`config.mk`:
```
export PLATFORM = ihp-sg13g2
export DESIGN_NAME = imem_loader_flat
export DESIGN_NICKNAME = d
export VERILOG_FILES = /design/src/rtl/imem_loader_if.sv /design/src/rtl/imem_loader.sv /design/src/flat_wrapper.sv
export SDC_FILE = /design/constraint.sdc
export NUM_CORES = 1
export LEC_CHECK = 0
export ABC_AREA = 1
export BUFFER_PORTS_ARGS = -buffer_cell sg13g2_buf_4
export CORE_MARGIN = 30
export CORE_UTILIZATION = 25
export DETAILED_ROUTE_END_ITERATION = 10
export SYNTH_ARGS = -nofsm -noshare
export SYNTH_HDL_FRONTEND = slang
export SYNTH_SLANG_ARGS = --single-unit
```
`constraint.sdc`:
```
create_clock -name clk -period 3.9 [get_ports clk]
set_input_delay 0 -clock clk [delete_from_list [all_inputs] [get_ports clk]]
set_output_delay 0 -clock clk [all_outputs]
set_load 0.1 [all_outputs]
```
`src/rtl/imem_loader_if.sv`:
```
// Instruction-field stream into the loader: assembler-level fields plus valid/ready.
// Also holds the shared width macros for the instruction-memory write port.
`ifndef IMEM_LOADER_DEFS
`define IMEM_LOADER_DEFS
`define WORD 64
`define INSTR_LEN 32
`endif

interface imem_loader_if;
  logic        in_valid;
  logic        in_ready;
  logic [2:0]  fmt;
  logic [10:0] opcode;
  logic [4:0]  rd;
  logic [4:0]  rn;
  logic [4:0]  rm;
  logic [5:0]  shamt;
  logic [25:0] imm;

  modport master (
    output in_valid, fmt, opcode, rd, rn, rm, shamt, imm,
    input  in_ready
  );

  modport slave (
    input  in_valid, fmt, opcode, rd, rn, rm, shamt, imm,
    output in_ready
  );
endinterface

```
`src/rtl/imem_loader.sv`:
```
// Encodes LEGv8 instruction fields (R/I/D/B/CB) and writes them to consecutive
// instruction-memory words, one per cycle, with a one-cycle write register.
module imem_loader #(
  parameter int SIZE = 16
) (
  input  logic                   clk,
  input  logic                   reset,
  input  logic                   start,
  input  logic                   finish,
  imem_loader_if.slave           in_if,
  output logic                   mem_we,
  output logic [`WORD-1:0]       mem_addr,
  output logic [`INSTR_LEN-1:0]  mem_wdata,
  output logic [`WORD-1:0]       count,
  output logic                   busy,
  output logic                   load_done,
  output logic                   err_range,
  output logic                   err_fmt
);

  typedef enum logic [1:0] {IDLE, LOAD, DRAIN, DONE} state_t;

  localparam logic [`WORD-1:0] SIZE_W = `WORD'(SIZE);

  state_t                  state;
  state_t                  state_next;
  logic [`INSTR_LEN-1:0]   enc_word;
  logic                    fmt_ok;
  logic                    imm_ok;
  logic                    accept;
  logic                    clear_load;

  // count already includes the word sitting in the write register, so it alone
  // bounds how many more words may be accepted.
  assign in_if.in_ready = (state == LOAD) && (count < SIZE_W) && !finish;
  assign accept         = in_if.in_valid && in_if.in_ready;
  assign clear_load     = start && ((state == IDLE) || (state == DONE));
  assign busy           = (state == LOAD) || (state == DRAIN);
  assign load_done      = (state == DONE);

  always_ff @(posedge clk or negedge reset) begin
    if (!reset) state <= IDLE;
    else        state <= state_next;
  end

  always_comb begin
    state_next = state;
    case (state)
      IDLE:    if (start)  state_next = LOAD;
      LOAD:    if (finish) state_next = DRAIN;
      DRAIN:   state_next = DONE;
      DONE:    if (start)  state_next = LOAD;
      default: state_next = IDLE;
    endcase
  end

  // Signed immediates are legal when every bit above the field matches its sign bit.
  always_comb begin
    enc_word = '0;
    fmt_ok   = 1'b1;
    imm_ok   = 1'b1;
    case (in_if.fmt)
      3'd0: enc_word = {in_if.opcode, in_if.rm, in_if.shamt, in_if.rn, in_if.rd};
      3'd1: begin
        enc_word = {in_if.opcode[10:1], in_if.imm[11:0], in_if.rn, in_if.rd};
        imm_ok   = (in_if.imm[25:12] == '0);
      end
      3'd2: begin
        enc_word = {in_if.opcode, in_if.imm[8:0], 2'b00, in_if.rn, in_if.rd};
        imm_ok   = (&in_if.imm[25:8]) || (~|in_if.imm[25:8]);
      end
      3'd3: enc_word = {in_if.opcode[10:5], in_if.imm};
      3'd4: begin
        enc_word = {in_if.opcode[10:3], in_if.imm[18:0], in_if.rd};
        imm_ok   = (&in_if.imm[25:18]) || (~|in_if.imm[25:18]);
      end
      default: fmt_ok = 1'b0;
    endcase
  end

  always_ff @(posedge clk or negedge reset) begin
    if (!reset) begin
      mem_we    <= 1'b0;
      mem_addr  <= '0;
      mem_wdata <= '0;
      count     <= '0;
      err_range <= 1'b0;
      err_fmt   <= 1'b0;
    end else begin
      mem_we <= 1'b0;
      if (clear_load) begin
        count     <= '0;
        err_range <= 1'b0;
        err_fmt   <= 1'b0;
      end else if (accept) begin
        if (!fmt_ok) begin
          err_fmt <= 1'b1;
        end else if (!imm_ok) begin
          err_range <= 1'b1;
        end else begin
          mem_we    <= 1'b1;
          mem_addr  <= {count[`WORD-3:0], 2'b00};
          mem_wdata <= enc_word;
          count     <= count + 1'b1;
        end
      end
    end
  end

endmodule

```
`src/flat_wrapper.sv`:
```
// flat-port wrapper written by rule: the top's interface ports become plain ports
module imem_loader_flat 
#(
  parameter int SIZE = 16
)
  (clk, reset, start, finish, mem_we, mem_addr, mem_wdata, count, busy, load_done, err_range, err_fmt, in_if_in_valid, in_if_fmt, in_if_opcode, in_if_rd, in_if_rn, in_if_rm, in_if_shamt, in_if_imm, in_if_in_ready);
  imem_loader_if in_if_i ();
  input  logic clk;
  input  logic reset;
  input  logic start;
  input  logic finish;
  output logic mem_we;
  output logic [`WORD-1:0] mem_addr;
  output logic [`INSTR_LEN-1:0] mem_wdata;
  output logic [`WORD-1:0] count;
  output logic busy;
  output logic load_done;
  output logic err_range;
  output logic err_fmt;
  input wire logic [$bits(in_if_i.in_valid)-1:0] in_if_in_valid;
  input wire logic [$bits(in_if_i.fmt)-1:0] in_if_fmt;
  input wire logic [$bits(in_if_i.opcode)-1:0] in_if_opcode;
  input wire logic [$bits(in_if_i.rd)-1:0] in_if_rd;
  input wire logic [$bits(in_if_i.rn)-1:0] in_if_rn;
  input wire logic [$bits(in_if_i.rm)-1:0] in_if_rm;
  input wire logic [$bits(in_if_i.shamt)-1:0] in_if_shamt;
  input wire logic [$bits(in_if_i.imm)-1:0] in_if_imm;
  output wire logic [$bits(in_if_i.in_ready)-1:0] in_if_in_ready;
  assign in_if_i.in_valid = in_if_in_valid;
  assign in_if_i.fmt = in_if_fmt;
  assign in_if_i.opcode = in_if_opcode;
  assign in_if_i.rd = in_if_rd;
  assign in_if_i.rn = in_if_rn;
  assign in_if_i.rm = in_if_rm;
  assign in_if_i.shamt = in_if_shamt;
  assign in_if_i.imm = in_if_imm;
  assign in_if_in_ready = in_if_i.in_ready;
  imem_loader #(.SIZE(SIZE)) u_core (.clk(clk), .reset(reset), .start(start), .finish(finish), .in_if(in_if_i), .mem_we(mem_we), .mem_addr(mem_addr), .mem_wdata(mem_wdata), .count(count), .busy(busy), .load_done(load_done), .err_range(err_range), .err_fmt(err_fmt));
endmodule
```
==> results of run 1 <==
synthesized netlist by cell type (2+ instances only):
| cell | number |
|---|---|
| nor2b_1 | 98 |
| nand3_1 | 36 |
| nor4_1 | 3 |
| a21o_1 | 2 |
| nor2_2 | 7 |
| inv_1 | 74 |
| buf_8 | 8 |
| nand2_2 | 8 |
| buf_2 | 5 |
| nand4_1 | 7 |
| a22oi_1 | 26 |
| and2_1 | 5 |
| buf_4 | 6 |
| a21oi_1 | 26 |
| buf_1 | 13 |
| dfrbpq_1 | 163 |
| nor2b_2 | 2 |
| buf_16 | 2 |
| nor2_1 | 110 |
| o21ai_1 | 23 |
| xnor2_1 | 2 |
| nand2_1 | 85 |
| nor3_1 | 4 |
critical path: cells and delay by family, from the launching register on:
kind	cells	cell delay, ns
buffers and inverters	5	0.79
flip-flops	1	0.22
AND/OR/NAND/NOR	9	0.86
routing by layer:
metal / up-vias / share of wire / track usage
Metal3: 91 / 0.44 / 0.0898
Metal1: 3161 / - / -
Metal4: 0 / 0.022 / 0
Metal5: - / 0 / 0
Metal2: 2834 / 0.54 / 0.144
power by group through the flow:
| stage | sequential, uW | combinational [uW] | clock, uW |
|---|---|---|---|
| finish | 2560 | 1290 | 1770 |
| global route | 2570 | 1360 | 1880 |
| CTS | 2560 | 1310 | 1800 |
| detailed placement | 2580 | 1250 | 0 |
| global placement | 2580 | 1240 | 0 |
| floorplan | 3110 | 300 | 0 |
logic make-up (layout without fill, tap and decap cells):
family / after synthesis / after routing / share of synthesized area
other: 1 / 2 / 0.000569
and+or+nand+nor: 367 / 367 / 0.238
xor gates and xnor gates: 3 / 3 / 0.00341
AOI/OAI and AO/OA: 77 / 77 / 0.0590
DFF: 163 / 163 / 0.626
buffers and inverters: 110 / 491 / 0.0727
registers in the layout (all words and copies together), names as in the netlist:
| name | count |
|---|---|
| u_core.count | 64 |
| u_core.err_fmt | 1 |
| u_core.err_range | 1 |
| u_core.mem_addr | 62 |
| u_core.mem_wdata | 32 |
| u_core.mem_we | 1 |
| u_core.state | 2 |
repair_timing:
| action | in CTS | in global routing |
|---|---|---|
| setup buffers | 0 | 0 |
| hold buffers | 70 | 0 |
| hold endpoints to repair | 45 | 0 |
area by class of cell:
type / count / area [sq um]
Fill cell: 3130 / 31600
Multi-Input combinational cell: 447 / 3840
Clock buffer: 49 / 1500
Clock inverter: 3 / 16.3
Timing Repair Buffer: 363 / 4930
Sequential cell: 163 / 7990
Inverter: 76 / 421
Tie cell: 2 / 14.5
per-stage QoR:
stage | instances | util | power (uW) | setup slack (ns)
after floorplan | 722 | - | 3410 | 2.43
after global placement | 981 | 0.319 | 3820 | 1.90
after detailed placement | 981 | 0.319 | 3830 | 1.86
after CTS | 1103 | 0.372 | 5670 | 1.85
after global routing | 1103 | 0.372 | 5820 | 1.65
final | 1103 | 0.372 | 5620 | 1.89
worst paths after layout:
kind                            depth (start not counted)  slack (ns)              endpoint
min in group asynchronous                               2        0.22  u_core.mem_wdata[25]
worst min register to register                          1        0.27   u_core.mem_addr[52]
worst min-delay path                                    6        0.03        u_core.err_fmt
worst max register to register                         14        1.89   u_core.mem_addr[15]
max in group asynchronous                               6        2.58   u_core.mem_addr[42]
worst max-delay path                                   14        1.89   u_core.mem_addr[15]
==> impl_summary.txt, run 1 <==
----------------------------------------------------
[Pwr]
  Switch share ... 0.277
  Cell internal pwr ... 4060 uW
  Gate power share ... 0.229
  Worst supply voltage drop on vdd ... 21,400 uV
  Pleak ... 2.14 uW
  Proportion of power drawn by flip-flops and latches ... 0.455
  Power Dens Cells ... 301 mW/mm^2
  Portion of total power attributed to the clock network ... 0.316
  P_sw ... between 1500 and 2000 uW

[Critical path]
  Cell occurring most often along the worst timing path ... buf_1
  Max incr delay on CP ... 0.22 ns
  Endpoint class of the critical path ... flop
  CP Data Arrival Time ... around 2.3 ns
  Worst reg2reg startpoint ... u_core.state[0]
  Series of cell instances along the critical path ... nor2b_2, nand2_1, nor2_1, nand2_1, nor2_2, nand3_1, nor2b_2, nand2_2, inv_4, buf_1, buf_1, buf_1, buf_1, nor2b_1
  Crit path max-delay cell type ... dfrbpq_1
  Maximum fanout count along the critical path ... 8
  Required time at the endpoint of the critical path ... 4.14 ns
  Path type of the worst setup path ... flop to flop
  Source of the critical timing path ... u_core.state[0]
  Startpoint Class ... flop

[GRT]
  Number of global-route vias before repair ... 6,572
  Total congestion overflow ... 0
  Pin count of the biggest net entering global routing ... 17
  All-Layer GR Usage ... 0.0572
  Initial antenna violation count ... 0
  First-pass GRT wire length ... between 50 and 60 mm

[Layout]
  Commonest non-fill, non-tap cell in the layout ... buf_4
  Nets ... 1,168
  Cell area after layout ... 0.0187 sq mm
  Area overhead of the layout relative to synthesis ... 46.7%
  Antenna diodes ... 0
  Most frequent cells in the layout ... buf_4, dfrbpq_1, nor2_1
  Fraction of layout cells with a size suffix above 1 ... 0.270

[Job]
  Max-cap violation count ... 0

[Timing]
  Max-fanout violation count ... 1
  Maximum operating frequency ... 0.497 GHz
  Worst-margin pin slew ... a little under 0.5 ns
  Final Critical Period ... 2.01 ns
  Unrepaired setup endpoints after global routing ... no
  Setup TNS ... 0 ns
  Share of the clock period used by the worst path ... 0.516
  Headroom to the max-slew limit ... 0.803
  Final Hold Slack ... 0.0350 ns
  Number of hold violations in the final report ... 0
  Clock skew ... 0.0125 ns
  Total setup violations reported at the end of the flow ... 0
  Count of pins over their slew limit ... 0

[Yosys]
  Number of cells produced by synthesis ... 721
  Flip-flop cell with the highest count after synthesis ... dfrbpq_1
  Main area contributors after synthesis ... dfrbpq_1, nor2b_1, nor2_1
  Cell taking the most area after synthesis ... dfrbpq_1
  Netlist area before placement ... 0.0128 sq mm
  Sequential element share of the synthesized area ... 0.626
  Number of flip-flops and latches in the synthesized netlist ... 163
  Synth unique cells ... 29
  Average cell area after synthesis ... 17.7 sq um
  Post-synth top area share ... 0.626
  Yosys warning total ... 1

[CTS]
  H-tree depth ... 5
  Number of instances resized during post-cts repair ... 0
  Maximum number of buffers from clock root to sink ... 3
  CTS tree ... built
  Buffer type at the clock tree root ... buf_8
  Clock tree sinks ... 163
  Clock transition time at the flip-flop clock pins of the worst setup and hold paths ... 0.03 ns
  Clock network latency to the later pin of the worst-skew pair ... between 0.3 and 0.4 ns
  Number of CTS-inserted buffers ... 49

[Routing]
  Via density per instance ... 5.52
  Count of unresolved DRC violations after routing ... 0
  Detailed Routing Iterations Pass 1 ... 4
  Wire length on Metal2 ... just under 20 mm
  Total number of vias ... 6,086
  Number of antenna-violating nets in the routed design ... 0
  Routed wire length on Metal3 ... 15.7 mm
  Wire length on Metal4 ... approximately 800 um
  Average wire per standard cell ... 32.4 um
  Total wirelength of the detailed-routed design ... 35.7 mm
  Initial detailed-routing violation count ... 393

[Outcome]
  Failing checks ... fanout limit
  Outcome ... complete, but fails checks

[Floorplanning]
  Vertical extent of the die ... 286 um
  Die width ... about 290 um
  Top-Level Pins ... 232
  Die ar. ... between 0.08 and 0.09 sq mm
  Site row count ... 59
  Well-tap cell count ... 0
  Placeable core area ... 0.0503 sq mm
  Starting utilization of the core area ... 0.254

[Placed design]
  Final weighted congestion of routability-driven global placement ... roughly 0.56
  Post-DP HPWL ... 29.3 mm
  Placed standard-cell area ... 0.0160 sq mm
  Port Buffer Count ... 229

[Worst hold path]
  Worst hold start ... in_if_fmt[2]
  Type of the worst min-delay path ... input port to flop

----------------------------------------------------
Note: power is estimated with default switching activity, not from simulation.
==> run 2: changes to the inputs <==
ABC_AREA = 0   (was 1)
clock period = 2.1 ns   (was 3.9 ns; I/O delays follow)
==> run 2 against run 1 <==
  * The run still ends with fanout limit unresolved
  * First-iteration DRC count fell by 27%
  * Sequential power rose by 87%
  * Final cell count fell by 16%
  * Critical path type unchanged
==> impl_summary.txt, run 2 <==
----------------------------------------------------
[Timing]
  Total setup violations reported at the end of the flow ... 0
  Clock skew ... 0.0156 ns
  Final WS setup ... 0.295 ns
  Headroom to the max-slew limit ... 0.853
  Final Hold Slack ... 0.0101 ns
  Number of hold violations in the final report ... 0
  Maximum operating frequency ... between 0.5 and 0.6 GHz
  Final Critical Period ... 1.80 ns
  Unrepaired setup endpoints after global routing ... no
  Setup TNS ... 0 ns
  Worst-margin pin slew ... 0.368 ns
  Share of the clock period used by the worst path ... 0.859
  Count of pins over their slew limit ... 0
  Max-fanout violation count ... 1

[Critical path]
  Flop-to-flop setup slack ... 0.30 ns
  Logic depth of the worst path, buffers included ... 9
  Maximum fanout count along the critical path ... 8
  Required time at the endpoint of the critical path ... 2.35 ns
  WP buf/inv ... 3
  Crit-path leading delay family ... simple AND/OR/NAND/NOR gates
  Crit path max-delay cell type ... nand4_1
  Startpoint Class ... flop
  CP Data Arrival Time ... 2.06 ns
  FF-to-FF path depth ... 9
  Path type of the worst setup path ... flop to flop
  Endpoint class of the critical path ... flop
  Series of cell instances along the critical path ... nor4_2, nand4_1, nor2_2, nand4_1, nand2b_1, buf_2, buf_1, buf_1, and3_1
  Max incr delay on CP ... roughly 0.29 ns

[Yosys]
  Netlist area before placement ... 0.0124 sq mm
  Cell taking the most area after synthesis ... dfrbpq_1
  Parity-gate share of the synthesized area counting xor and xnor cells ... 0.00117
  Main area contributors after synthesis ... dfrbpq_1, and2_1, mux2_1
  Number of cells produced by synthesis ... 566
  Fraction of the mapped netlist area in simple logic gates ... 0.176
  Most frequent cell after synthesis ... dfrbpq_1
  Synth unique cells ... 36
  Compound-cell area share of the yosys netlist ... 0.0791
  Largest family of logic cells by synthesized area ... simple AND/OR/NAND/NOR gates
  Average cell area after synthesis ... 22.0 sq um
  Number of flip-flops and latches in the synthesized netlist ... 163
  Yosys warning total ... 1
  Sequential element share of the synthesized area ... 0.642
  Post-synth top area share ... 0.642
  Top cells by instance count after synthesis ... dfrbpq_1, and2_1, a22oi_1, o21ai_1, mux2_1
  Flip-flop cell with the highest count after synthesis ... dfrbpq_1
  Multiplexer share of the synthesized area ... 0.0585

[Floorplanning]
  Site row count ... 58
  Starting utilization of the core area ... 0.255
  Vertical extent of the die ... 283 um
  Die width ... roughly 280 um
  Die ar. ... 0.0801 sq mm
  Well-tap cell count ... 0
  Placeable core area ... 0.0488 sq mm
  Top-Level Pins ... 232

[Pwr]
  Proportion of power drawn by flip-flops and latches ... 0.457
  Switch share ... 0.274
  P_sw ... between 2000 and 3000 uW
  Worst supply voltage drop on vdd ... 7470 uV
  Gate power share ... 0.230
  Pleak ... 2.08 uW
  Power Dens Cells ... 579 mW/mm^2
  Cell internal pwr ... ~7600 uW
  Portion of total power attributed to the clock network ... 0.313

[Placed design]
  Placed standard-cell area ... 0.0158 sq mm
  Final weighted congestion of routability-driven global placement ... roughly 0.57
  Post-DP HPWL ... approximately 29 mm
  Port Buffer Count ... 229
  Worst Setup Slack post-DPL ... roughly 0.27 ns

[Routing]
  Average wire per standard cell ... 38.5 um
  Total number of vias ... 5,599
  Count of unresolved DRC violations after routing ... 0
  Detailed Routing Iterations Pass 1 ... 4
  Number of antenna-violating nets in the routed design ... 0
  Initial detailed-routing violation count ... 285
  Total wirelength of the detailed-routed design ... around 36 mm
  Via density per instance ... ~6.0

[CTS]
  Maximum number of buffers from clock root to sink ... 3
  Clock network latency to the later pin of the worst-skew pair ... 0.38 ns
  Buffer type at the clock tree root ... buf_8
  CTS tree ... built
  Clock tree sinks ... 163
  Number of instances resized during post-cts repair ... 0
  Number of CTS-inserted buffers ... between 40 and 50
  Count of buffers added by post-CTS timing repair for setup ... 0
  H-tree depth ... 5
  Clock transition time at the flip-flop clock pins of the worst setup and hold paths ... 0.03 ns

[Layout]
  Multi-input combinational cell area ... 0.00391 sq mm
  Commonest non-fill, non-tap cell in the layout ... buf_4
  Fraction of layout cells with a size suffix above 1 ... 0.320
  Antenna diodes ... 0
  Fin util ... 0.371
  Nets ... 995
  Registers with the most flip-flops ... u_core.count x64, u_core.mem_addr x62, u_core.mem_wdata x32
  Largest register FFs ... 64
  Filler Cells Inserted ... slightly above 3,000
  Most frequent cells in the layout ... buf_4, dfrbpq_1, and2_1
  Top register by number of flip-flops ... u_core.count
  Cell area after layout ... 0.0181 sq mm
  FF+latch area ... 0.00799 sq mm
  Area overhead of the layout relative to synthesis ... 45.8%

[Worst hold path]
  Worst Hold Depth ... 4
  Type of the worst min-delay path ... input port to flop

[Outcome]
  Outcome ... complete, but fails checks
  Failing checks ... fanout limit

[GRT]
  All-Layer GR Usage ... 0.0586
  Number of global-route vias before repair ... 6,187
  Pin count of the biggest net entering global routing ... 17
  Total congestion overflow ... 0
  Initial antenna violation count ... 0
  First-pass GRT wire length ... 51.5 mm

[Job]
  Max-cap violation count ... 0

----------------------------------------------------
run 2: cell count changes in the layout (fill, tap and decap cells not counted), sizes merged, moves of 17 or more:
cell	change
a21oi	-20
a22oi	+17
and2	+105
dlygate4sd3	-24
inv	-65
mux2	+38
nand2	-82
nand3	-32
nor2	-103
nor2b	-98
nor4	+20
o21ai	+20
run 2: cell type report:
type,count,share of cell area
flip-flops and latches,163,0.441
repair buffers,350,0.255
clock inverters,3,0.000901
inverters,11,0.00330
clock buffers,49,0.0830
tie cells,2,0.000801
multi-input cells,352,0.216
run 2: logic make-up (layout without fill, tap and decap cells):
group	count (synthesis)	in the layout
AO/OA/AOI/OAI	97	97
XOR/XNOR	1	1
multiplexers	39	39
AND/OR/NAND/NOR	215	215
buffers and inverters	50	413
other	1	2
flip-flops	163	163
run 2: repair_timing:
item,in CTS,in global routing
setup endpoints to repair,0,0
hold endpoints to repair,33,0
hold buffers,46,0
run 2: path summary, 6_finish.rpt:
path	startpoint	endpoint
max	u_core.count[17]	u_core.count[26]
min reg2reg	u_core.mem_addr[59]	u_core.mem_addr[59]
max in group asynchronous	reset	u_core.mem_addr[27]
min in group asynchronous	reset	u_core.mem_wdata[15]
max reg2reg	u_core.count[17]	u_core.count[26]
min	in_if_shamt[0]	u_core.mem_wdata[10]
run 2: worst reg2reg max path: stages, from the launching register on:
cell      delay (ns)
dfrbpq_1        0.20
nor4_2          0.17
nand4_1         0.29
nor2_2          0.15
nand4_1         0.17
nand2b_1        0.14
buf_2           0.13
buf_1           0.16
buf_1           0.16
and3_1          0.11
run 2: layer usage:
layer / part of all wire / global-route usage / routed length (um)
Metal2: 0.52 / 0.142 / 18800
Metal3: 0.45 / 0.0948 / 16200
Metal4: 0.024 / 0.00234 / 856
Metal5: 0 / 0 / 0
run 2: power groups by stage:
stage	clock network [uW]	logic, uW	registers (uW)
floorplan	0	565	5830
global placement	0	2350	4830
detailed placement	0	2360	4830
CTS	3350	2440	4790
global route	3490	2530	4820
finish	3280	2420	4790
run 2: through the flow:
step	power, uW	cells
after floorplan	6390	567
after global placement	7180	832
after detailed placement	7190	832
after CTS	10600	930
after global routing	10800	930
final	10500	930
==> run 3: changes to the inputs <==
CORE_UTILIZATION = 52   (was 25)
MAX_ROUTING_LAYER = Metal4   (was not set)
PLACE_DENSITY = 0.82   (was not set)
==> run 3 against run 2 <==
  * The run still ends with fanout limit unresolved
  * Sequential share of layout area rose by 0.21 points
  * Final cell count down 0.86%
  * Register-to-register slack worse by 0.04 ns
  * Non-clock buffer count is 8 lower
  * Sequential power about the same
  * Global-route usage up 7.5 points
  * Routed wire length fell by 5.5%
  * Cell area shrank 0.48%
==> impl_summary.txt, run 3 (same netlist as run 2, synthesis figures left out) <==
----------------------------------------------------
[Pwr]
  Power Dens Cells ... between 500 and 600 mW/mm^2
  Pleak ... between 0.5 and 0.6 uW
  Worst supply voltage drop on vdd ... 6770 uV

[CTS]
  H-tree depth ... 5
  Clock tree sinks ... around 160
  Clock transition time at the flip-flop clock pins of the worst setup and hold paths ... 0.03 ns
  Maximum number of buffers from clock root to sink ... 3
  Number of CTS-inserted buffers ... 49
  Count of buffers added by post-CTS timing repair for setup ... 0
  Buffer type at the clock tree root ... buf_8
  CTS tree ... built
  Clock network latency to the later pin of the worst-skew pair ... 0.37 ns

[Routing]
  Count of unresolved DRC violations after routing ... 0
  Via density per instance ... 6.32
  Detailed Routing Iterations Pass 1 ... 5
  Total wirelength of the detailed-routed design ... approximately 34 mm
  Total number of vias ... 5,829
  Number of antenna-violating nets in the routed design ... 0
  Average wire per standard cell ... roughly 37 um
  Initial detailed-routing violation count ... 377

[Timing]
  Max-fanout violation count ... 1
  Total setup violations reported at the end of the flow ... 0
  Number of hold violations in the final report ... 0
  Share of the clock period used by the worst path ... 0.880
  Setup TNS ... 0 ns
  Headroom to the max-slew limit ... 0.816
  Unrepaired setup endpoints after global routing ... no
  Worst-margin pin slew ... 0.462 ns
  Final Critical Period ... 1.85 ns
  Maximum operating frequency ... 0.541 GHz
  Count of pins over their slew limit ... 0
  Clock skew ... between 0.01 and 0.015 ns
  Final WS setup ... 0.251 ns

[GRT]
  Pin count of the biggest net entering global routing ... 17
  All-Layer GR Usage ... 0.134
  Initial antenna violation count ... 0
  Total congestion overflow ... 0
  Number of global-route vias before repair ... 6,202
  First-pass GRT wire length ... 49.4 mm

[Critical path]
  Max incr delay on CP ... 0.27 ns
  WP buf/inv ... 2
  Crit path max-delay cell type ... nand2b_1
  Crit-path leading delay family ... simple AND/OR/NAND/NOR gates
  Endpoint class of the critical path ... flop
  Series of cell instances along the critical path ... nor4_2, nand4_1, nor2_2, nand4_1, nand2b_1, buf_1, buf_1, mux2_1
  Path type of the worst setup path ... flop to flop
  Startpoint Class ... flop
  Required time at the endpoint of the critical path ... 2.34 ns
  Flop-to-flop setup slack ... between 0.2 and 0.3 ns
  Maximum fanout count along the critical path ... 8
  CP Data Arrival Time ... 2.09 ns

[Placed design]
  Worst Setup Slack post-DPL ... 0.305 ns
  Port Buffer Count ... around 230
  Post-DP HPWL ... 26.2 mm
  Count of placed standard cells including taps ... 828
  Final weighted congestion of routability-driven global placement ... 0.761

[Layout]
  Commonest non-fill, non-tap cell in the layout ... buf_4
  Largest register FFs ... 64
  Nets ... 987
  Top register by number of flip-flops ... u_core.count
  Registers with the most flip-flops ... u_core.count x64, u_core.mem_addr x62, u_core.mem_wdata x32
  Area overhead of the layout relative to synthesis ... 45.1%
  Most frequent cells in the layout ... buf_4, dfrbpq_1, and2_1
  Antenna diodes ... 0
  Finished Layout Cells ... a little over 900
  Filler Cells Inserted ... 846
  Fraction of layout cells with a size suffix above 1 ... 0.324

[Worst hold path]
  Type of the worst min-delay path ... input port to flop

[Outcome]
  Outcome ... complete, but fails checks
  Failing checks ... fanout limit

[Floorplanning]
  Die ar. ... 0.0461 sq mm
  Well-tap cell count ... 0
  Site row count ... 40
  Placeable core area ... 0.0233 sq mm
  Vertical extent of the die ... about 210 um
  Die width ... 215 um
  Starting utilization of the core area ... 0.534
  Top-Level Pins ... 232

[Job]
  Max-cap violation count ... 0

----------------------------------------------------
-- run 3: path summary, 6_finish.rpt --
path | depth (start not counted) | end | start
worst min register to register | 1 | u_core.mem_addr[55] | u_core.mem_addr[55]
worst min-delay path | 4 | u_core.mem_wdata[15] | in_if_imm[5]
min in group asynchronous | 3 | u_core.mem_wdata[0] | reset
worst max register to register | 8 | u_core.mem_wdata[30] | u_core.count[10]
max in group asynchronous | 5 | u_core.count[52] | reset
worst max-delay path | 8 | u_core.mem_wdata[30] | u_core.count[10]
-- run 3: worst reg2reg max path, stage by stage (launching register included) --
cell and delay, ns:
dfrbpq_1 0.20, nor4_2 0.19, nand4_1 0.24, nor2_2 0.16
nand4_1 0.17, nand2b_1 0.27, buf_1 0.15, buf_1 0.16
mux2_1 0.19
-- run 3: what timing repair did --
action,in CTS,in global routing
gates resized for setup,0,0
hold endpoints to repair,45,0
setup endpoints to repair,0,0
hold buffers,42,0
-- run 3: power by group --
group	switching [uW]	total [uW]	internal, uW
combinational	1710	2400	690
clock	1010	3270	2260
sequential	139	4790	4650
-- run 3: per-layer routing --
metal,track usage,wire (um),vias to the layer above
Metal1,-,-,2843
Metal2,0.238,17300,2792
Metal3,0.157,15400,194
Metal4,0.00153,1120,0
Metal5,-,0,-
-- run 3: per-stage QoR --
step | utilization | power [uW] | area, sq um | hold slack [ns]
final | 0.774 | 10500 | 18000 | 0.0248
after global routing | 0.774 | 10700 | 18000 | 0.00676
after CTS | 0.774 | 10500 | 18000 | 0.000629
after detailed placement | 0.679 | 7150 | 15800 | 0.191
after global placement | 0.679 | 7110 | 15800 | 0.184
after floorplan | - | 6390 | 12400 | 0.0793
-- run 3: layout make-up --
| class | count | area (sq um) | share of cell area |
|---|---|---|---|
| tie | 2 | 14.5 | 0.000805 |
| inverter | 11 | 59.9 | 0.00332 |
| clock inverter | 3 | 16.3 | 0.000906 |
| sequential | 163 | 7990 | 0.443 |
| timing repair buffer | 342 | 4540 | 0.252 |
| clock buffer | 49 | 1500 | 0.0834 |
| multi-input combinational | 352 | 3910 | 0.217 |
